This run uses the ASAP7 PDK with modified .lib files. The gates' delay, capacitance and power values were changed, so the results differ from those of the original ASAP7. The other PDK files (.lef, .gds, wire RC) are unchanged.

===== src/rtl/mailbox_pkg.sv =====
// Shared constants for the path-planning mailbox: register offsets inside the
// 32-byte MMIO window and the PREV_NODE reset value.
package mailbox_pkg;

  localparam int WIN_BYTES = 32;
  localparam int WIN_BITS  = $clog2(WIN_BYTES);

  localparam logic [4:0] OFF_START = 5'h00;
  localparam logic [4:0] OFF_END   = 5'h04;
  localparam logic [4:0] OFF_NODE  = 5'h08;
  localparam logic [4:0] OFF_DONE  = 5'h0C;
  localparam logic [4:0] OFF_PREV  = 5'h10;

  localparam logic [31:0] PREV_RST = 32'd255;

endpackage


===== src/rtl/node_fifo.sv =====
// Node FIFO: synchronous push/pop, registered head pointer, drops pushes that
// arrive while full unless a pop frees the slot in the same edge.
module node_fifo #(
  parameter int DEPTH = 16,
  parameter int WIDTH = 5
) (
  input  logic                     clk,
  input  logic                     rst_n,
  input  logic                     push,
  input  logic                     pop,
  input  logic [WIDTH-1:0]         wdata,
  output logic                     valid,
  output logic [WIDTH-1:0]         rdata,
  output logic [$clog2(DEPTH):0]   count,
  output logic                     full,
  output logic                     drop
);

  localparam int AW = $clog2(DEPTH);
  localparam logic [AW-1:0] PTR_ONE = 1;
  localparam logic [AW:0]   CNT_ONE = 1;
  localparam logic [AW:0]   CNT_MAX = DEPTH[AW:0];

  logic [WIDTH-1:0] mem [DEPTH];
  logic [AW-1:0]    rd_ptr_q, rd_ptr_d;
  logic [AW-1:0]    wr_ptr_q, wr_ptr_d;
  logic [AW:0]      count_q, count_d;
  logic             pop_ok, push_ok;

  assign valid   = (count_q != '0);
  assign full    = (count_q == CNT_MAX);
  assign pop_ok  = pop & valid;
  // A full FIFO still accepts a push when the head leaves on the same edge.
  assign push_ok = push & (~full | pop_ok);
  assign drop    = push & ~push_ok;
  assign count   = count_q;
  assign rdata   = valid ? mem[rd_ptr_q] : '0;

  always_comb begin
    // NOTE: every always_comb output gets a default first so no latch is inferred.
    rd_ptr_d = rd_ptr_q;
    wr_ptr_d = wr_ptr_q;
    count_d  = count_q;
    if (pop_ok)  rd_ptr_d = rd_ptr_q + PTR_ONE;
    if (push_ok) wr_ptr_d = wr_ptr_q + PTR_ONE;
    if (push_ok && !pop_ok)      count_d = count_q + CNT_ONE;
    else if (pop_ok && !push_ok) count_d = count_q - CNT_ONE;
  end

  // NOTE: sequential state uses non-blocking assignments so all flops update together.
  always_ff @(posedge clk or negedge rst_n) begin
    if (!rst_n) begin
      rd_ptr_q <= '0;
      wr_ptr_q <= '0;
      count_q  <= '0;
    end else begin
      rd_ptr_q <= rd_ptr_d;
      wr_ptr_q <= wr_ptr_d;
      count_q  <= count_d;
    end
  end

  // NOTE: storage is not reset; rdata is gated by valid so stale entries never show.
  always_ff @(posedge clk) begin
    if (push_ok) mem[wr_ptr_q] <= wdata;
  end

endmodule


===== src/rtl/path_mailbox.sv =====
// MMIO mailbox for path planning: control-word registers, readback mux and a
// node FIFO fed by NODE_POINT stores and drained by a valid/ready consumer.
module path_mailbox
  import mailbox_pkg::*;
#(
  parameter logic [31:0] BASE_ADDR = 32'h0200_0000,
  parameter int          DEPTH     = 16,
  parameter int          NODE_W    = 5
) (
  input  logic                    clk,
  input  logic                    reset,
  input  logic                    MemWrite,
  input  logic [31:0]             DataAdr,
  input  logic [31:0]             WriteData,
  output logic                    mb_hit,
  output logic [31:0]             mb_rdata,
  output logic                    node_valid,
  output logic [NODE_W-1:0]       node_data,
  input  logic                    node_ready,
  output logic [$clog2(DEPTH):0]  node_count,
  output logic                    overflow,
  output logic                    cpu_done,
  output logic                    path_done
);

  logic [31:0] start_q, start_d;
  logic [31:0] end_q, end_d;
  logic [31:0] node_q, node_d;
  logic        done_q, done_d;
  logic [31:0] prev_q, prev_d;
  logic        overflow_q, overflow_d;

  logic [4:0]  off;
  logic        wr_en;
  logic        node_push;
  logic        node_drop;
  logic        unused_full;

  // Misaligned addresses are treated as outside the window entirely.
  assign off       = DataAdr[4:0];
  assign mb_hit    = (DataAdr[31:WIN_BITS] == BASE_ADDR[31:WIN_BITS]) &&
                     (DataAdr[1:0] == 2'b00);
  assign wr_en     = MemWrite & mb_hit;
  assign node_push = wr_en & (off == OFF_NODE);

  node_fifo #(
    .DEPTH (DEPTH),
    .WIDTH (NODE_W)
  ) u_node_fifo (
    .clk   (clk),
    .rst_n (reset),
    .push  (node_push),
    .pop   (node_ready),
    .wdata (WriteData[NODE_W-1:0]),
    .valid (node_valid),
    .rdata (node_data),
    .count (node_count),
    .full  (unused_full),
    .drop  (node_drop)
  );

  always_comb begin
    start_d    = start_q;
    end_d      = end_q;
    node_d     = node_q;
    done_d     = done_q;
    prev_d     = prev_q;
    overflow_d = overflow_q | node_drop;
    if (wr_en) begin
      case (off)
        OFF_START: start_d = WriteData;
        OFF_END:   end_d   = WriteData;
        OFF_NODE:  node_d  = WriteData;
        OFF_DONE:  done_d  = WriteData[0];
        OFF_PREV:  prev_d  = WriteData;
        default:   ;
      endcase
    end
  end

  always_ff @(posedge clk or negedge reset) begin
    if (!reset) begin
      start_q    <= '0;
      end_q      <= '0;
      node_q     <= '0;
      done_q     <= 1'b0;
      prev_q     <= PREV_RST;
      overflow_q <= 1'b0;
    end else begin
      start_q    <= start_d;
      end_q      <= end_d;
      node_q     <= node_d;
      done_q     <= done_d;
      prev_q     <= prev_d;
      overflow_q <= overflow_d;
    end
  end

  // Reads see current state only, so a same-cycle write returns the old value.
  always_comb begin
    mb_rdata = '0;
    if (mb_hit) begin
      case (off)
        OFF_START: mb_rdata = start_q;
        OFF_END:   mb_rdata = end_q;
        OFF_NODE:  mb_rdata = node_q;
        OFF_DONE:  mb_rdata = {31'b0, done_q};
        OFF_PREV:  mb_rdata = prev_q;
        default:   mb_rdata = '0;
      endcase
    end
  end

  assign overflow  = overflow_q;
  assign cpu_done  = done_q;
  assign path_done = done_q & ~node_valid;

endmodule


===== config.mk =====
export PLATFORM = asap7
export DESIGN_NAME = path_mailbox
export DESIGN_NICKNAME = d
export VERILOG_FILES = /design/src/rtl/mailbox_pkg.sv /design/src/rtl/node_fifo.sv /design/src/rtl/path_mailbox.sv
export SDC_FILE = /design/constraint.sdc
export NUM_CORES = 1
export LEC_CHECK = 0
export ABC_AREA = 1
export BC_NLDM_LIB_FILES = /design/modified/asap7sc7p5t_AO_RVT_FF_nldm_211120.lib /design/modified/asap7sc7p5t_INVBUF_RVT_FF_nldm_220122.lib /design/modified/asap7sc7p5t_OA_RVT_FF_nldm_211120.lib /design/modified/asap7sc7p5t_SIMPLE_RVT_FF_nldm_211120.lib /design/modified/asap7sc7p5t_SEQ_RVT_FF_nldm_220123.lib
export BUFFER_PORTS_ARGS = -buffer_cell BUFx2_ASAP7_75t_R
export CORE_MARGIN = 3
export CORE_UTILIZATION = 60
export CORNER = BC
export CTS_CLUSTER_DIAMETER = 10
export CTS_CLUSTER_SIZE = 20
export DETAILED_ROUTE_END_ITERATION = 8
export PLACE_DENSITY = 0.86
export SYNTH_ARGS = -nofsm -noshare
export SYNTH_HDL_FRONTEND = slang
export SYNTH_SLANG_ARGS = --single-unit

===== constraint.sdc =====
# times in ps, capacitances in fF
create_clock -name clk -period 1171 [get_ports clk]
set_clock_uncertainty 20 [all_clocks]
set_input_delay 117.1 -clock clk [delete_from_list [all_inputs] [get_ports clk]]
set_output_delay 117.1 -clock clk [all_outputs]
set_load 0.5 [all_outputs]

===== asap7_excerpts/config.mk =====
# Excerpt of asap7/config.mk
# The design's config.mk overrides what is set with ?=.
export DONT_USE_CELLS          = *x1p*_ASAP7* *xp*_ASAP7*
export DONT_USE_CELLS          += SDF* ICG*
export IO_PLACER_H             ?= M4
export IO_PLACER_V             ?= M5
export PLACE_DENSITY ?= 0.60
export MIN_ROUTING_LAYER       ?= M2
export MIN_CLK_ROUTING_LAYER   ?= M4
export MAX_ROUTING_LAYER       ?= M7

===== asap7_excerpts/tech.lef =====
# Excerpt of asap7/lef/asap7_tech_1x_201209.lef
LAYER M1
  TYPE ROUTING ;
  DIRECTION VERTICAL ;
  PITCH 0.036 ;
  WIDTH 0.018 ;
END M1
LAYER M2
  TYPE ROUTING ;
  DIRECTION HORIZONTAL ;
  WIDTH 0.018 ;
  PITCH 0.045 0.036 ;
END M2
LAYER M3
  TYPE ROUTING ;
  DIRECTION VERTICAL ;
  PITCH 0.036 ;
  WIDTH 0.018 ;
END M3
LAYER M4
  TYPE ROUTING ;
  DIRECTION HORIZONTAL ;
  PITCH 0.048 ;
  WIDTH 0.024 ;
END M4
LAYER M5
  TYPE ROUTING ;
  DIRECTION VERTICAL ;
  PITCH 0.048 ;
  WIDTH 0.024 ;
END M5
LAYER M6
  TYPE ROUTING ;
  DIRECTION HORIZONTAL ;
  PITCH 0.064 ;
  WIDTH 0.032 ;
END M6
LAYER M7
  TYPE ROUTING ;
  DIRECTION VERTICAL ;
  PITCH 0.064 ;
  WIDTH 0.032 ;
  TYPE ROUTING ;
  DIRECTION VERTICAL ;
END M7
# Excerpt of asap7/lef/asap7sc7p5t_28_R_1x_220121a.lef
SITE asap7sc7p5t
  CLASS CORE ;
  SIZE 0.054 BY 0.270 ;
END asap7sc7p5t

===== asap7_excerpts/setRC.tcl =====
# Excerpt of asap7/setRC.tcl
# Resistance in kohm and capacitance in fF, per um of wire. Final timing uses extracted values instead.
set_layer_rc -layer M2 -resistance 4.62311E-02 -capacitance 1.84542E-01
set_layer_rc -layer M3 -resistance 3.63251E-02 -capacitance 1.53955E-01
set_layer_rc -layer M4 -resistance 2.03083E-02 -capacitance 1.89434E-01
set_layer_rc -layer M5 -resistance 1.93005E-02 -capacitance 1.71593E-01
set_layer_rc -layer M6 -resistance 1.18619E-02 -capacitance 1.76146E-01
set_layer_rc -layer M7 -resistance 1.25311E-02 -capacitance 1.47030E-01
set_wire_rc -signal -resistance 3.23151E-02 -capacitance 1.73323E-01
set_wire_rc -clock -resistance 5.13971E-02 -capacitance 1.44549E-01

===== asap7_excerpts/modified/cells.lib =====
/* modified .lib (not the original values) */
/* An excerpt, not the whole library; the values are the modified ones that the flow read. It holds,
   for a selection of cell families, the type with the most total area after synthesis of run 1. It
   also covers part of the worst setup path after layout of run 1. Some of that path's arcs have
   their delay table, with only the index points near the path's slews and loads. Of an arc's
   conditions, only those that set its delay on the path are kept. The other tables are samples, cut
   to their first index points. Units and nominal conditions, the same in each file, are given once.
   Other cells, attributes and tables are omitted. */
/* /design/modified/asap7sc7p5t_AO_RVT_FF_nldm_211120.lib (modified) */
library (asap7sc7p5t_AO_RVT_FF_nldm_211120) {
  delay_model : table_lookup;
  capacitive_load_unit (1,ff);
  leakage_power_unit : "1pW";
  time_unit : "1ps";
  voltage_unit : "1V";
  nom_voltage : 0.77;
  lu_table_template (delay_template_7x7_x1) {
    variable_1 : input_net_transition;
    variable_2 : total_output_net_capacitance;
  }
  cell (AO21x1_ASAP7_75t_R) {
    area : 0.08748;
    leakage_power () {
      value : 126.303;
    }
    pin (Y) {
      direction : output;
      function : "(A1 * A2) + (B)";
    }
    pin (A1) {
      direction : input;
      capacitance : 0.570407;
    }
    pin (A2) {
      direction : input;
      capacitance : 0.583439;
    }
    pin (B) {
      direction : input;
      capacitance : 0.583706;
    }
  }
  cell (AO221x1_ASAP7_75t_R) {
    area : 0.1458;
    pin (Y) {
      direction : output;
      function : "(A1 * A2) + (B1 * B2) + (C)";
      timing () {
        related_pin : "B2";
        timing_sense : positive_unate;
        timing_type : combinational;
        when : "(A1 * !A2 * B1 * !C)";
        cell_fall (delay_template_7x7_x1) {
          index_1 ("80, 160, 320");
          index_2 ("0.72, 1.44");
          values ( \
            "36.521, 39.2824", \
            "46.3656, 49.3501", \
            "60.9345, 64.3289" \
          );
        }
      }
    }
    pin (A1) {
      direction : input;
      capacitance : 0.482446;
    }
    pin (A2) {
      direction : input;
      capacitance : 0.450995;
    }
    pin (B1) {
      direction : input;
      capacitance : 0.5248;
    }
    pin (B2) {
      direction : input;
      capacitance : 0.494579;
    }
    pin (C) {
      direction : input;
      capacitance : 0.491659;
    }
  }
}
/* /design/modified/asap7sc7p5t_INVBUF_RVT_FF_nldm_220122.lib (modified) */
library (asap7sc7p5t_INVBUF_RVT_FF_nldm_211120) {
  lu_table_template (delay_template_7x7_x1) {
    variable_1 : input_net_transition;
    variable_2 : total_output_net_capacitance;
  }
  cell (BUFx2_ASAP7_75t_R) {
    area : 0.0729;
    leakage_power () {
      value : 79.1505;
    }
    pin (Y) {
      direction : output;
      function : "A";
      timing () {
        related_pin : "A";
        timing_sense : positive_unate;
        timing_type : combinational;
        cell_fall (delay_template_7x7_x1) {
          index_1 ("5, 10");
          index_2 ("1.44, 2.88");
          values ( \
            "18.8871, 22.0038", \
            "21.1965, 24.3156" \
          );
        }
      }
    }
    pin (A) {
      direction : input;
      capacitance : 0.594353;
    }
  }
  cell (INVx1_ASAP7_75t_R) {
    area : 0.04374;
    leakage_power () {
      value : 50.2289;
    }
    pin (Y) {
      direction : output;
      function : "!A";
      timing () {
        related_pin : "A";
        timing_sense : negative_unate;
        timing_type : combinational;
        cell_rise (delay_template_7x7_x1) {
          index_1 ("80, 160");
          index_2 ("11.52, 23.04");
          values ( \
            "95.5096, 143.938", \
            "128.955, 188.186" \
          );
        }
      }
    }
    pin (A) {
      direction : input;
      capacitance : 0.670042;
    }
  }
}
/* /design/modified/asap7sc7p5t_OA_RVT_FF_nldm_211120.lib (modified) */
library (asap7sc7p5t_OA_RVT_FF_nldm_211120) {
  lu_table_template (delay_template_7x7_x1) {
    variable_1 : input_net_transition;
    variable_2 : total_output_net_capacitance;
  }
  power_lut_template (power_template_7x7_x1) {
    variable_1 : input_transition_time;
    variable_2 : total_output_net_capacitance;
  }
  cell (OA21x2_ASAP7_75t_R) {
    area : 0.10206;
    pin (Y) {
      direction : output;
      function : "(A1 * B) + (A2 * B)";
      timing () {
        related_pin : "A1";
        timing_sense : positive_unate;
        timing_type : combinational;
        cell_fall (delay_template_7x7_x1) {
          index_1 ("5, 10, 20, 40");
          index_2 ("1.44, 2.88");
          values ( \
            "19.1973, 22.0061", \
            "20.4028, 23.2058", \
            "22.8878, 25.6821", \
            "26.8159, 29.7009" \
          );
        }
      }
    }
    pin (A1) {
      direction : input;
      capacitance : 0.550338;
    }
    pin (A2) {
      direction : input;
      capacitance : 0.577156;
    }
    pin (B) {
      direction : input;
      capacitance : 0.566326;
    }
  }
  cell (OAI21x1_ASAP7_75t_R) {
    area : 0.11664;
    leakage_power () {
      value : 89.7431;
    }
    pin (Y) {
      direction : output;
      function : "(!A1 * !A2) + (!B)";
      internal_power () {
        related_pin : "B";
        when : "(!A1 * A2)";
        rise_power (power_template_7x7_x1) {
          index_1 ("5, 10, 20");
          index_2 ("0.72, 1.44, 2.88");
          values ( \
            "0.497647, 0.50727, 0.520653", \
            "0.486119, 0.491925, 0.504194", \
            "0.486257, 0.490663, 0.495254" \
          );
        }
      }
    }
    pin (A1) {
      direction : input;
      capacitance : 1.1029;
    }
    pin (A2) {
      direction : input;
      capacitance : 0.960239;
    }
    pin (B) {
      direction : input;
      capacitance : 1.22721;
    }
  }
}
/* /design/modified/asap7sc7p5t_SIMPLE_RVT_FF_nldm_211120.lib (modified) */
library (asap7sc7p5t_SIMPLE_RVT_FF_nldm_250407) {
  lu_table_template (delay_template_7x7) {
    variable_1 : input_net_transition;
    variable_2 : total_output_net_capacitance;
  }
  power_lut_template (power_template_7x7) {
    variable_1 : input_transition_time;
    variable_2 : total_output_net_capacitance;
  }
  cell (AND4x1_ASAP7_75t_R) {
    area : 0.10206;
    cell_leakage_power : 53.5471;
    leakage_power () {
      value : 53.5471;
    }
    pin (Y) {
      direction : output;
      function : "(A * B * C * D)";
      timing () {
        related_pin : "A";
        timing_sense : positive_unate;
        timing_type : combinational;
        cell_rise (delay_template_7x7) {
          index_1 ("5, 10, 20");
          index_2 ("0.72, 1.44, 2.88");
          values ( \
            "27.4094, 31.5642, 38.5387", \
            "29.0763, 33.2293, 40.1864", \
            "32.8077, 36.9418, 43.8778" \
          );
        }
      }
    }
    pin (A) {
      direction : input;
      capacitance : 0.782532;
    }
    pin (B) {
      direction : input;
      capacitance : 0.730492;
    }
    pin (C) {
      direction : input;
      capacitance : 0.728412;
    }
    pin (D) {
      direction : input;
      capacitance : 0.749767;
    }
  }
  cell (FAx1_ASAP7_75t_R) {
    area : 0.20412;
    cell_leakage_power : 199.239;
    leakage_power () {
      value : 199.239;
    }
    pin (CON) {
      direction : output;
      function : "(!A * !B) + (!A * !CI) + (!B * !CI)";
      timing () {
        related_pin : "A";
        timing_sense : negative_unate;
        timing_type : combinational;
        cell_rise (delay_template_7x7) {
          index_1 ("5, 10");
          index_2 ("0.72, 1.44, 2.88");
          values ( \
            "23.0356, 29.2346, 41.4964", \
            "25.2567, 31.4765, 43.7747" \
          );
        }
      }
    }
    pin (SN) {
      direction : output;
      function : "(A * B * !CI) + (A * !B * CI) + (!A * B * CI) + (!A * !B * !CI)";
    }
    pin (A) {
      direction : input;
      capacitance : 1.79809;
    }
    pin (B) {
      direction : input;
      capacitance : 1.97294;
    }
    pin (CI) {
      direction : input;
      capacitance : 1.45314;
    }
  }
  cell (NAND2x1_ASAP7_75t_R) {
    area : 0.08748;
    cell_leakage_power : 111.725;
    leakage_power () {
      value : 111.725;
    }
    pin (Y) {
      direction : output;
      function : "(!A) + (!B)";
      timing () {
        related_pin : "A";
        timing_sense : negative_unate;
        timing_type : combinational;
        cell_rise (delay_template_7x7) {
          index_1 ("5, 10, 20");
          index_2 ("0.72, 1.44, 2.88");
          values ( \
            "9.84877, 12.3916, 17.3346", \
            "11.9304, 14.4884, 19.465", \
            "15.6138, 18.6574, 23.8303" \
          );
        }
      }
    }
    pin (A) {
      direction : input;
      capacitance : 1.10056;
    }
    pin (B) {
      direction : input;
      capacitance : 1.10216;
    }
  }
  cell (NOR2x1_ASAP7_75t_R) {
    area : 0.08748;
    cell_leakage_power : 46.3316;
    leakage_power () {
      value : 46.3316;
    }
    pin (Y) {
      direction : output;
      function : "(!A * !B)";
      timing () {
        related_pin : "B";
        timing_sense : negative_unate;
        timing_type : combinational;
        cell_fall (delay_template_7x7) {
          index_1 ("160, 320");
          index_2 ("11.52, 23.04");
          values ( \
            "84.8738, 126.309", \
            "111.335, 166.295" \
          );
        }
      }
      internal_power () {
        related_pin : "B";
        rise_power (power_template_7x7) {
          index_1 ("5, 10");
          index_2 ("0.72, 1.44");
          values ( \
            "0.990721, 1.01362", \
            "0.965265, 0.984252" \
          );
        }
      }
    }
    pin (A) {
      direction : input;
      capacitance : 1.19838;
    }
    pin (B) {
      direction : input;
      capacitance : 1.21461;
    }
  }
  cell (OR4x1_ASAP7_75t_R) {
    area : 0.10206;
    cell_leakage_power : 70.3388;
    leakage_power () {
      value : 70.3388;
    }
    pin (Y) {
      direction : output;
      function : "(A) + (B) + (C) + (D)";
      timing () {
        related_pin : "A";
        timing_sense : positive_unate;
        timing_type : combinational;
        cell_rise (delay_template_7x7) {
          index_1 ("5, 10");
          index_2 ("0.72, 1.44");
          values ( \
            "10.4719, 12.634", \
            "11.9681, 14.1329" \
          );
        }
      }
    }
    pin (A) {
      direction : input;
      capacitance : 0.808024;
    }
    pin (B) {
      direction : input;
      capacitance : 0.754783;
    }
    pin (C) {
      direction : input;
      capacitance : 0.753171;
    }
    pin (D) {
      direction : input;
      capacitance : 0.775445;
    }
  }
  cell (TIEHIx1_ASAP7_75t_R) {
    area : 0.04374;
    cell_leakage_power : 0.985924;
    leakage_power () {
      value : 0.985924;
    }
    pin (H) {
      direction : output;
      function : "1";
    }
  }
  cell (XOR2x2_ASAP7_75t_R) {
    area : 0.16038;
    cell_leakage_power : 127.753;
    leakage_power () {
      value : 127.753;
    }
    pin (Y) {
      direction : output;
      function : "(A * !B) + (!A * B)";
      timing () {
        related_pin : "A";
        timing_sense : non_unate;
        timing_type : combinational;
        cell_rise (delay_template_7x7) {
          index_1 ("5, 10");
          index_2 ("1.44, 2.88");
          values ( \
            "28.3998, 31.5782", \
            "30.2038, 33.3873" \
          );
        }
      }
    }
    pin (A) {
      direction : input;
      capacitance : 1.2647;
    }
    pin (B) {
      direction : input;
      capacitance : 1.37381;
    }
  }
}
/* /design/modified/asap7sc7p5t_SEQ_RVT_FF_nldm_220123.lib (modified) */
library (asap7sc7p5t_SEQ_RVT_FF_nldm_220123) {
  lu_table_template (delay_template_7x7) {
    variable_1 : input_net_transition;
    variable_2 : total_output_net_capacitance;
  }
  power_lut_template (passive_power_template_7x1) {
    variable_1 : input_transition_time;
  }
  cell (DFFASRHQNx1_ASAP7_75t_R) {
    area : 0.37908;
    leakage_power () {
      value : 144.91;
    }
    pin (QN) {
      direction : output;
      function : "IQN";
      timing () {
        related_pin : "CLK";
        timing_sense : non_unate;
        timing_type : rising_edge;
        cell_fall (delay_template_7x7) {
          index_1 ("20, 40");
          index_2 ("11.52, 23.04, 46.08");
          values ( \
            "90.7524, 123.72, 187.435", \
            "95.6967, 128.704, 192.479" \
          );
        }
      }
    }
    pin (CLK) {
      direction : input;
      capacitance : 0.493089;
      internal_power () {
        when : "(!D * !RESETN * !SETN * !QN)";
        rise_power (passive_power_template_7x1) {
          index_1 ("5, 10");
          values ( \
            "0.311085, 0.306584" \
          );
        }
      }
    }
    pin (D) {
      direction : input;
      capacitance : 0.61096;
    }
    pin (RESETN) {
      direction : input;
      capacitance : 0.786851;
    }
    pin (SETN) {
      direction : input;
      capacitance : 1.14117;
    }
    ff (IQN,IQNN) {
      clear : "!SETN";
      clocked_on : "CLK";
      next_state : "!D";
      preset : "!RESETN";
    }
  }
}

The following results are with the modified .lib, not the original.
# Word-level counts from Yosys, hierarchy flattened
# Memory sizes are Yosys's and may differ from the RTL's.
# Index checks and enable logic that the tools add are counted.
dict set report op_classes {
  addsub 4
  n_eq_ne 6
  mux 7
  bitwise 11
  reduce_logical 14
}
# operator n
set ops {}
lappend ops {{32-bit case mux with 5 select lines} 1}
lappend ops {{32-bit two-way mux} 1}
lappend ops {{27-bit by 21-bit == test with 1-bit output, second input constant} 1}
lappend ops {{5-bit two-way mux} 3}
lappend ops {{5-bit by 4-bit == test with 1-bit output, second input constant} 2}
lappend ops {{5-bit == test, second input constant} 2}
lappend ops {{2-bit AND reduction} 5}
lappend ops {{4-bit by 1-bit adder with 4-bit output, second input constant} 2}
lappend ops {{1-bit bitwise AND} 6}
lappend ops {{5-bit by 1-bit adder with 5-bit output, second input constant} 1}
lappend ops {{5-bit by 3-bit == test with 1-bit output, second input constant} 1}
lappend ops {{5-bit logical NOT} 1}
lappend ops {{5-bit nonzero test} 1}
lappend ops {{5-bit by 1-bit subtractor with 5-bit output, second input constant} 1}
lappend ops {{1-bit logical AND} 3}
lappend ops {{1-bit inverter} 3}
lappend ops {{1-bit logical NOT} 2}
lappend ops {{2-bit logical NOT} 1}
lappend ops {{1-bit two-way mux} 2}
lappend ops {{1-bit OR} 2}
lappend ops {{2-bit nonzero test} 1}
dict set report word_totals {
  regBits 143
  mem_bits_rw 80
  input_bits 68
  out_inout_bits 47
  elab_cells 52
  n_memories 1
}
# name words width rd rd_clocked_by_memory_dff wr line
set mem_list {}
lappend mem_list {u_node_fifo.mem 16 5 1 0 1 node_fifo.sv:24} ;# logic [WIDTH-1:0] mem [DEPTH];

# Logic depth before layout (Yosys ltp)
# Gate-level depths: netlist of run 1.
dict set report logic_depth {
  depth_word 9
  mapped_depth 15
  mapped_depth_nobuf 15
}

# Modules after synthesis
# From an unflattened synthesis of run 1, not the netlist that was laid out.
dict set report hier_totals {
  cells_unflattened 1281
  hier_area_um2 193.068
}
# mod n_inst cells_per_inst area_per_inst_um2 seq_area_each_um2
set modules_own_cells {}
lappend modules_own_cells {path_mailbox 1 782 128.464 49.280}
lappend modules_own_cells {node_fifo 1 499 64.604 28.256}

# Worst setup path after synthesis of run 1
# No wires, ideal clock.
dict set report synth_path {
  kind {input-to-reg}
  startpoint {in DataAdr[4]}
  endpoint {reg u_node_fifo.count_q[2], in the netlist u_node_fifo.count[2]}
  setup_ps 18.3
  arrival_time_ps 447.7
  required_time_ps 1132.7
  path_slack_ps 685.1
  stages 10
  path_buffers 0
  cell_sequence {INVx1 > NAND2x1 > OR3x2 > OR4x1 > NOR3x1 > INVx1 > FAx1 > FAx1 > NOR2x1 > AOI21x1}
}
dict set report synth_via {
  elab_cells_between_ends 8
  classes_between {1 x eq/ne; 1 x mux; 2 x bitwise; 4 x reduce/logical}
}
# item line
set synth_rtl {}
lappend synth_rtl {{start: declaration} path_mailbox.sv:13} ;# input logic [31:0] DataAdr,
lappend synth_rtl {{5-bit by 4-bit == test with 1-bit output} path_mailbox.sv:44} ;# assign node_push = wr_en & (off == OFF_NODE);
lappend synth_rtl {{1-bit bitwise AND} path_mailbox.sv:44}
lappend synth_rtl {{1-bit bitwise AND} node_fifo.sv:34} ;# assign push_ok = push & (~full | pop_ok);
lappend synth_rtl {{1-bit logical AND} node_fifo.sv:46} ;# if (push_ok && !pop_ok) count_d = count_q + CNT_ONE;
lappend synth_rtl {{5-bit two-way mux} node_fifo.sv:46}
lappend synth_rtl {{net u_node_fifo.count_d[2]} node_fifo.sv:27} ;# logic [AW:0] count_q, count_d;
lappend synth_rtl {{end signal: assignment} node_fifo.sv:59} ;# count_q <= count_d;
lappend synth_rtl {{end: declaration} node_fifo.sv:27}
# The timed path passes the listed nets, and every way through them passes these cells.
# A chain may end at the register's enable or synchronous reset.

# Final worst setup path of run 1
dict set report layout_path {
  startpoint {reg u_node_fifo.rd_ptr_q[0]}
  endpoint {out node_data[2]}
}
dict set report layout_via {
  elab_chain_len 2
}
# item line
set layout_rtl {}
lappend layout_rtl {{start: declaration} node_fifo.sv:25} ;# logic [AW-1:0] rd_ptr_q, rd_ptr_d;
lappend layout_rtl {{start signal: assignment} node_fifo.sv:57} ;# rd_ptr_q <= rd_ptr_d;
lappend layout_rtl {{memory read 16 x 5 bit} -}
lappend layout_rtl {{5-bit two-way mux} node_fifo.sv:37} ;# assign rdata = valid ? mem[rd_ptr_q] : '0;
lappend layout_rtl {{end: declaration} path_mailbox.sv:18} ;# output logic [NODE_W-1:0] node_data,
# Every way passes these cells.

# Use of the excerpt's cells after synthesis of run 1
# cell_type n total_area_um2
set synth_cell_usage {}
lappend synth_cell_usage {DFFASRHQNx1 143 54.208}
lappend synth_cell_usage {OAI21x1 151 17.613}
lappend synth_cell_usage {NOR2x1 179 15.659}
lappend synth_cell_usage {AO21x1 142 12.422}
lappend synth_cell_usage {INVx1 182 7.961}
lappend synth_cell_usage {OA21x2 44 4.491}
lappend synth_cell_usage {BUFx2 60 4.374}
lappend synth_cell_usage {NAND2x1 34 2.974}
lappend synth_cell_usage {AO221x1 17 2.479}
lappend synth_cell_usage {OR4x1 16 1.633}
lappend synth_cell_usage {XOR2x2 8 1.283}
lappend synth_cell_usage {AND4x1 5 0.510}
lappend synth_cell_usage {FAx1 2 0.408}
lappend synth_cell_usage {TIEHIx1 1 0.044}
lappend synth_cell_usage {{other types (24)} 258 46.525}
lappend synth_cell_usage {{all cells} 1242 172.583}

# Cell delays on the worst setup path of the routed design of run 1
# Loads are pin plus wire capacitance. Wire resistance can move a delay away from a plain table lookup.
dict set report layout_path_start {
  kind {reg-to-output}
  launch_clock_arrival_ps 98.0
}
# cell_type pins edges input_wire_delay_ps input_slew_ps output_load_fF cell_delay_ps t_out_ps
set layout_path_arcs {}
lappend layout_path_arcs {DFFASRHQNx1 {CLK to QN} {rise to fall} 0.0 25.8 16.28 104.7 202.6}
lappend layout_path_arcs {INVx1 {A to Y} {fall to rise} 2.5 112.7 17.24 134.2 339.3}
lappend layout_path_arcs {NOR2x1 {B to Y} {rise to fall} 2.8 200.3 14.00 99.6 441.6}
lappend layout_path_arcs {AO221x1 {B2 to Y} {fall to fall} 3.1 136.8 0.63 43.1 487.9}
lappend layout_path_arcs {OA21x2 {A1 to Y} {fall to fall} 0.0 11.3 0.65 19.2 507.2}
lappend layout_path_arcs {OA21x2 {B to Y} {fall to fall} 0.0 7.3 0.66 13.7 520.9}
lappend layout_path_arcs {OA21x2 {A1 to Y} {fall to fall} 0.1 6.9 0.64 18.1 539.0}
lappend layout_path_arcs {BUFx2 {A to Y} {fall to fall} 0.0 7.6 0.90 18.9 558.0}
dict set report layout_path_end {
  arrival_time_ps 558.1
  required_time_ps 1033.9
  path_slack_ps 475.8
}

The following results are with the modified .lib, not the original.
==> results of run 1 <==
-- worst max-delay path, stage by stage (launching register included) --
cell	delay [ps]
DFFASRHQNx1	105
INVx1	134
NOR2x1	100
AO221x1	43
OA21x2	19
OA21x2	14
OA21x2	18
BUFx2	19
-- per-layer routing --
metal  share of wire (%)  vias up  global-route usage (%)
M1                     -     4386                       -
M7                     0        -                       0
M6                     0        0                       0
M3                    47      860                   15.29
M5                   2.9        0                   1.459
M4                    16       84                   3.750
M2                    34     6378                   18.30
-- registers in the layout, summed over array words and instances, names as in the netlist --
signal,cells
end_q,32
u_node_fifo.rd_ptr_q,4
u_node_fifo.mem,80
start_q,32
u_node_fifo.count,5
overflow,1
cpu_done,1
u_node_fifo.wr_ptr_q,4
prev_q,32
node_q,32
-- area by class of cell --
cell class              count  area (um2)
fillers                  1429       89.65
multi-input cells         751       80.47
flip-flops and latches    223       77.54
repair buffers            122       9.040
inverters                 188       8.398
tie cells                 143       6.255
well taps                 122       3.558
clock buffers              24       3.062
clock inverters             1      0.4082
-- synth_stat cells --
cell,number
AND2x2,2
AND2x4,1
AND3x1,2
AND4x1,5
AO21x1,142
AO221x1,17
AOI211x1,1
AOI21x1,49
AOI221x1,7
AOI22x1,32
BUFx2,60
BUFx3,16
BUFx4f,1
BUFx6f,2
DFFASRHQNx1,143
DFFHQNx1,80
FAx1,2
INVx1,182
INVx2,2
INVx3,3
INVx4,1
NAND2x1,34
NAND2x2,3
NAND3x1,9
NOR2x1,179
NOR2x2,1
NOR3x1,6
OA21x2,44
OA22x2,31
OAI21x1,151
OR2x2,1
OR3x1,1
OR3x2,1
OR4x1,16
OR4x2,1
OR5x1,5
TIEHIx1,1
XOR2x2,8
-- metrics by stage --
stage | setup WS, ps | cell area, um2
2_1_floorplan | 685.1 | 178.8
3_5_place_dp | 590.5 | 185.3
3_3_place_gp | 596.2 | 185.3
6_report | 475.8 | 188.7
5_1_grt | 451.4 | 188.7
4_1_cts | 481.4 | 188.7
-- worst min-delay path by stage --
stage                        endpoint  depth (start not counted)
2_1_floorplan  u_node_fifo.mem[10][0]                          3
5_1_grt                     node_q[0]                          2
4_1_cts                     node_q[0]                          2
6_report                    node_q[0]                          2
3_3_place_gp   u_node_fifo.mem[10][3]                          3
3_5_place_dp    u_node_fifo.mem[6][3]                          3
-- logic make-up after synthesis --
| logic type | Yosys count | synth area share, % |
|---|---|---|
| AOI/OAI and AO/OA | 474 | 31.00 |
| xor gates and xnor gates | 8 | 0.7434 |
| adders and majority gates | 2 | 0.2365 |
| buffers and inverters | 267 | 8.440 |
| DFF | 223 | 44.93 |
| other | 1 | 0.02534 |
| and+or+nand+nor | 267 | 14.62 |
-- power breakdown --
part	internal (mW)	switching [mW]	total [mW]	leakage, nW
combinational	0.0909	0.0748	0.166	84.0
clock	0.0969	0.0916	0.189	2.59
sequential	0.246	0.0159	0.262	23.8
total	0.434	0.182	0.616	110
==> flow_summary.yaml, run 1 <==
route:
  wl_um: 3559
  drt_iter0_drc: 323
  dr_wl_m4_um: 581
  vias: 11710
  m2Wirelength_um: 1208
  ant_nets: 0
  dr.pass1.iters: 4
  drc_errors: 0
  wl_m3_um: 1666
  viasPerCell: 7.438
  wire_per_inst_um: 2.261
grt:
  grt_max_degree: 74
  grt_pass1_wl_um: 5615
  first_global_vias: 10580
  grt-ovfl-total: 0
  grt.total_usage_pct: 7.938
placed_design:
  numPortBuffers: 114
  gp_congestion: 0.5544
  dpl.hpwl_um: 2535
  dpl.cell_count: 1549
setup_path:
  crit_path_end_kind: "primary output"
  r2r_cells: 9
  worstSetupPathType: "reg2out"
  critPathLaunchType: "flip-flop"
  cp.arrival_ps: 558
  cp.required_ps: 1034
  crit_path_end: "node_data[2]"
  timing.rr.start: "u_node_fifo.count[2]"
  cp-startpoint: "u_node_fifo.rd_ptr_q[0]"
  worst-r2r-setup-slack_ps: 696
  cp_max_fo: 23
  r2r_end: "u_node_fifo.count[3]"
clocking:
  cts_num_sinks: 223
  ctsHoldBuffers: 0
  cts.repair.resized: 0
  htreeDepth: 1
  clock_tree.root_cell: "BUFx4"
  clk_pin_slew_ps: 26
  cts.path.max_buffers: 3
  cts_tree: "built"
  clock_latency_ps: 100
  cts_setup_buffers: 0
  numCtsBuffers: 15
pwr:
  peakVddDrop_mv: 1.383
  power_mw: 0.6160
  p_leak_nw: 110.4
  powerDensity_nw_per_um2: 3264
cells_and_area:
  final_cell_mix: "182 x INVx1, 179 x NOR2x1, 151 x OAI21x1"
  fin_util_pct: 67.79
  final_cells: 1574
  drive_gt1_share_pct: 17.08
  syn_to_final_growth_pct: 9.353
  n_antenna_cell: 0
  layout.nets: 1514
  final_common_cell: "INVx1"
sta:
  fin_crit_ps: 695.2
  rsz0062_at_grt: "false"
  whs_ps: 11.79
  clock.fmax_mhz: 1438
  finalSetupTns_ps: 0
  finalSetupViolCount: 0
  slew_violations: 0
  maxSlewHeadroom_pct: 13.86
  finalHoldViolCount: 0
  timing.final.crit_share_pct: 59.37
  max_slew.worst_pin.slew_ps: 275.6
synthesis:
  synth.area.top_cells: "DFFASRHQNx1 31%, DFFHQNx1 14%, OAI21x1 10%"
  synth_seq_area_share_pct: 44.93
  netlist_instances: 1242
  yosysWarnings: 1
  synth.distinct_cells: 38
  synthesis.area_um2: 172.6
  avgSynthCellArea_um2: 0.1390
  yosys.area.top_type: "DFFASRHQNx1"
  ys_ff_latch: 223
  yosysTopAreaCellShare_pct: 31.41
floorplanning:
  io-pin-count: 115
  fp.dieH_um: 22.96
  core_area_um2: 278.4
  die_x_um: 22.96
  core.rowCount: 61
  start_util_pct: 62.00
  dieArea_um2: 527.1
status:
  status: "finished clean"
worst_hold_path:
  min_path_type: "in2reg"
  hp-start: "WriteData[0]"
job:
  maxCapViolations: 0
(Power assumes the default switching activity.)
==> inputs of run 2 (changes only) <==
--- a/config.mk
+++ b/config.mk
@@ -5,16 +5,16 @@
 export SDC_FILE = /design/constraint.sdc
 export NUM_CORES = 1
 export LEC_CHECK = 0
-export ABC_AREA = 1
+export ABC_AREA = 0
 export BC_NLDM_LIB_FILES = /design/modified/asap7sc7p5t_AO_RVT_FF_nldm_211120.lib /design/modified/asap7sc7p5t_INVBUF_RVT_FF_nldm_220122.lib /design/modified/asap7sc7p5t_OA_RVT_FF_nldm_211120.lib /design/modified/asap7sc7p5t_SIMPLE_RVT_FF_nldm_211120.lib /design/modified/asap7sc7p5t_SEQ_RVT_FF_nldm_220123.lib
 export BUFFER_PORTS_ARGS = -buffer_cell BUFx2_ASAP7_75t_R
 export CORE_MARGIN = 3
-export CORE_UTILIZATION = 60
+export CORE_UTILIZATION = 54
 export CORNER = BC
 export CTS_CLUSTER_DIAMETER = 10
 export CTS_CLUSTER_SIZE = 20
 export DETAILED_ROUTE_END_ITERATION = 8
-export PLACE_DENSITY = 0.86
+export PLACE_DENSITY = 0.82
 export SYNTH_ARGS = -nofsm -noshare
 export SYNTH_HDL_FRONTEND = slang
 export SYNTH_SLANG_ARGS = --single-unit
==> constraint.sdc (replaced) <==
# times in ps, capacitances in fF
create_clock -name clk -period 595 [get_ports clk]
set_clock_uncertainty 20 [all_clocks]
set_input_delay 59.5 -clock clk [delete_from_list [all_inputs] [get_ports clk]]
set_output_delay 59.5 -clock clk [all_outputs]
set_load 0.5 [all_outputs]
The following results are with the modified .lib, not the original.
==> flow_summary.yaml, run 2 <==
synthesis:
  synth_ff_type: "DFFASRHQNx1"
  postSynth.asyncResetShare_pct: 64.13
  synthesis.area_um2: 161.6
  synth.most_common_cell: "NAND2x1"
  netlist_instances: 1103
  yosys.area.top_type: "DFFASRHQNx1"
  synth_seq_area_share_pct: 47.99
  ys_ff_latch: 223
  synth.area.top_cells: "DFFASRHQNx1 34%, OA21x2 16%, DFFHQNx1 14%"
  synth_common_cells: "254 x NAND2x1, 247 x OA21x2, 143 x DFFASRHQNx1"
  yosysWarnings: 1
  synth.distinct_cells: 35
  avgSynthCellArea_um2: 0.1465
  yosysTopAreaCellShare_pct: 33.55
route:
  drt_iter0_drc: 163
  wl_um: 3492
  wl_m3_um: 1684
  dr.pass1.iters: 4
  wire_per_inst_um: 2.249
  viasPerCell: 7.324
  m2Wirelength_um: 1284
  vias: 11370
  drc_errors: 0
  dr_wl_m4_um: 440
  top_layer_used: "M5"
  ant_nets: 0
sta:
  finalHoldViolCount: 0
  rsz0062_at_grt: "false"
  fin_crit_ps: 558.6
  finalSetupTns_ps: 0
  max_slew.worst_pin.slew_ps: 260.8
  clock.fmax_mhz: 1790
  maxSlewHeadroom_pct: 18.50
  layout_setup_ws_ps: 36.37
  slew_violations: 0
  finalSetupViolCount: 0
  timing.final.crit_share_pct: 93.89
cells_and_area:
  multi_input_area_um2: 72.78
  layout.nets: 1488
  largest_register_ffs: 80
  drive_gt1_share_pct: 43.66
  fillers: 1440
  regMostFlops: "u_node_fifo.mem"
  final_common_cell: "NAND2x1"
  regArea_um2: 77.54
  syn_to_final_growth_pct: 14.43
  final_cell_mix: "254 x NAND2x1, 247 x OA21x2, 243 x BUFx2"
  n_antenna_cell: 0
pwr:
  powerDensity_nw_per_um2: 6875
  peakVddDrop_mv: 3.764
  p_leak_nw: 119.7
  power_mw: 1.271
clocking:
  clk_pin_slew_ps: 25
  clock_tree.root_cell: "BUFx4"
  cts_setup_buffers: 0
  cts_num_sinks: 223
  cts.path.max_buffers: 3
  cts_tree: "built"
  htreeDepth: 1
  clock_latency_ps: 102
  numCtsBuffers: 15
setup_path:
  crit_path_end_kind: "primary output"
  worst-r2r-setup-slack_ps: 134
  crit_family: "buffers and inverters"
  cp_max_fo: 23
  slowest_stage: "DFFASRHQNx1"
  cp.arrival_ps: 479
  path_cells: "INVx1, OA211x2, OR3x1, AND3x1, OA21x2, BUFx2"
  cp.required_ps: 516
  worstSetupPathType: "reg2out"
  timing.rr.start: "u_node_fifo.count[2]"
  cpPeakStageDelay_ps: 106
  r2r_cells: 11
  r2r_end: "u_node_fifo.count[3]"
  crit_buf_inv: 2
  critPathLaunchType: "flip-flop"
grt:
  grt-ovfl-total: 0
  grt.total_usage_pct: 7.499
  first_global_vias: 10280
  grt_max_degree: 65
  grt_pass1_wl_um: 5397
floorplanning:
  core_area_um2: 293.0
  io-pin-count: 115
  start_util_pct: 55.14
  dieArea_um2: 542.8
  fp.dieH_um: 23.30
  die_x_um: 23.30
  core.rowCount: 63
worst_hold_path:
  hp-start: "DataAdr[3]"
  worstHoldPathCells: 5
  hold-path-endpoint: "cpu_done"
  min_path_type: "in2reg"
placed_design:
  numPortBuffers: 114
  dpl_worst_slack_ps: 121.3
  gp_congestion: 0.5678
  dpl.hpwl_um: 2213
status:
  status: "finished clean"
job:
  maxCapViolations: 0
==> run 2: final cells by class <==
type | instances | area share, %
sequential | 223 | 41.94
multi-input combinational | 722 | 39.37
timing repair buffer | 248 | 9.944
tie | 143 | 3.383
tap | 126 | 1.987
clock buffer | 23 | 1.672
inverter | 65 | 1.546
clock inverter | 3 | 0.1656
==> run 2: how the worst max path moves through the flow <==
stage | from | endpoint | slack, ps | cells past startpoint
6_report | u_node_fifo.rd_ptr_q[1] | node_data[2] | 36 | 6
5_1_grt | u_node_fifo.rd_ptr_q[1] | node_data[2] | 15 | 6
4_1_cts | u_node_fifo.rd_ptr_q[1] | node_data[2] | 40 | 6
3_5_place_dp | DataAdr[6] | u_node_fifo.count[3] | 121 | 13
3_3_place_gp | DataAdr[6] | u_node_fifo.count[3] | 131 | 13
2_1_floorplan | DataAdr[6] | u_node_fifo.count[3] | 154 | 12
==> run 2: timing repair <==
action	in CTS	in global routing
gates resized for setup	0	0
hold buffers	123	0
endpoints found under the hold margin	274	0
==> run 2: logic make-up after synthesis <==
logic type,Yosys count,synth area share [%]
adder cells (fa/ha/maj),2,0.2527
flip-flops,223,47.99
buffers and inverters,157,6.975
AO/OA/AOI/OAI,329,22.60
XOR/XNOR,9,0.9024
other,1,0.02707
AND/OR/NAND/NOR,382,21.25
==> run 2: where the power goes <==
part	total (mW)	internal, mW	switching [mW]
Clock	0.379	0.196	0.182
Sequential	0.522	0.493	0.0293
Combinational	0.371	0.213	0.158
==> run 2: worst min-delay path, stage by stage <==
cell and delay [ps]:
BUFx2 19, AND3x1 18, INVx1 16, OAI21x1 9, AND2x2 21
==> run 2: metrics by stage <==
stage	cell area, um2	hold slack, ps	cells	utilization [%]
6_report	184.9	5.999	1553	63.10
3_3_place_gp	172.5	23.73	1404	58.88
5_1_grt	184.9	1.330	1553	63.10
3_5_place_dp	172.5	24.31	1404	58.88
2_1_floorplan	167.8	8.808	1245	-
4_1_cts	184.9	0.7213	1553	63.10
==> run 2: layer usage <==
| layer | track usage (%) | vias up |
|---|---|---|
| M5 | 1.271 | 0 |
| M4 | 2.313 | 59 |
| M1 | - | 4228 |
| M7 | 0 | - |
| M6 | 0 | 0 |
| M2 | 17.63 | 6328 |
| M3 | 15.14 | 759 |
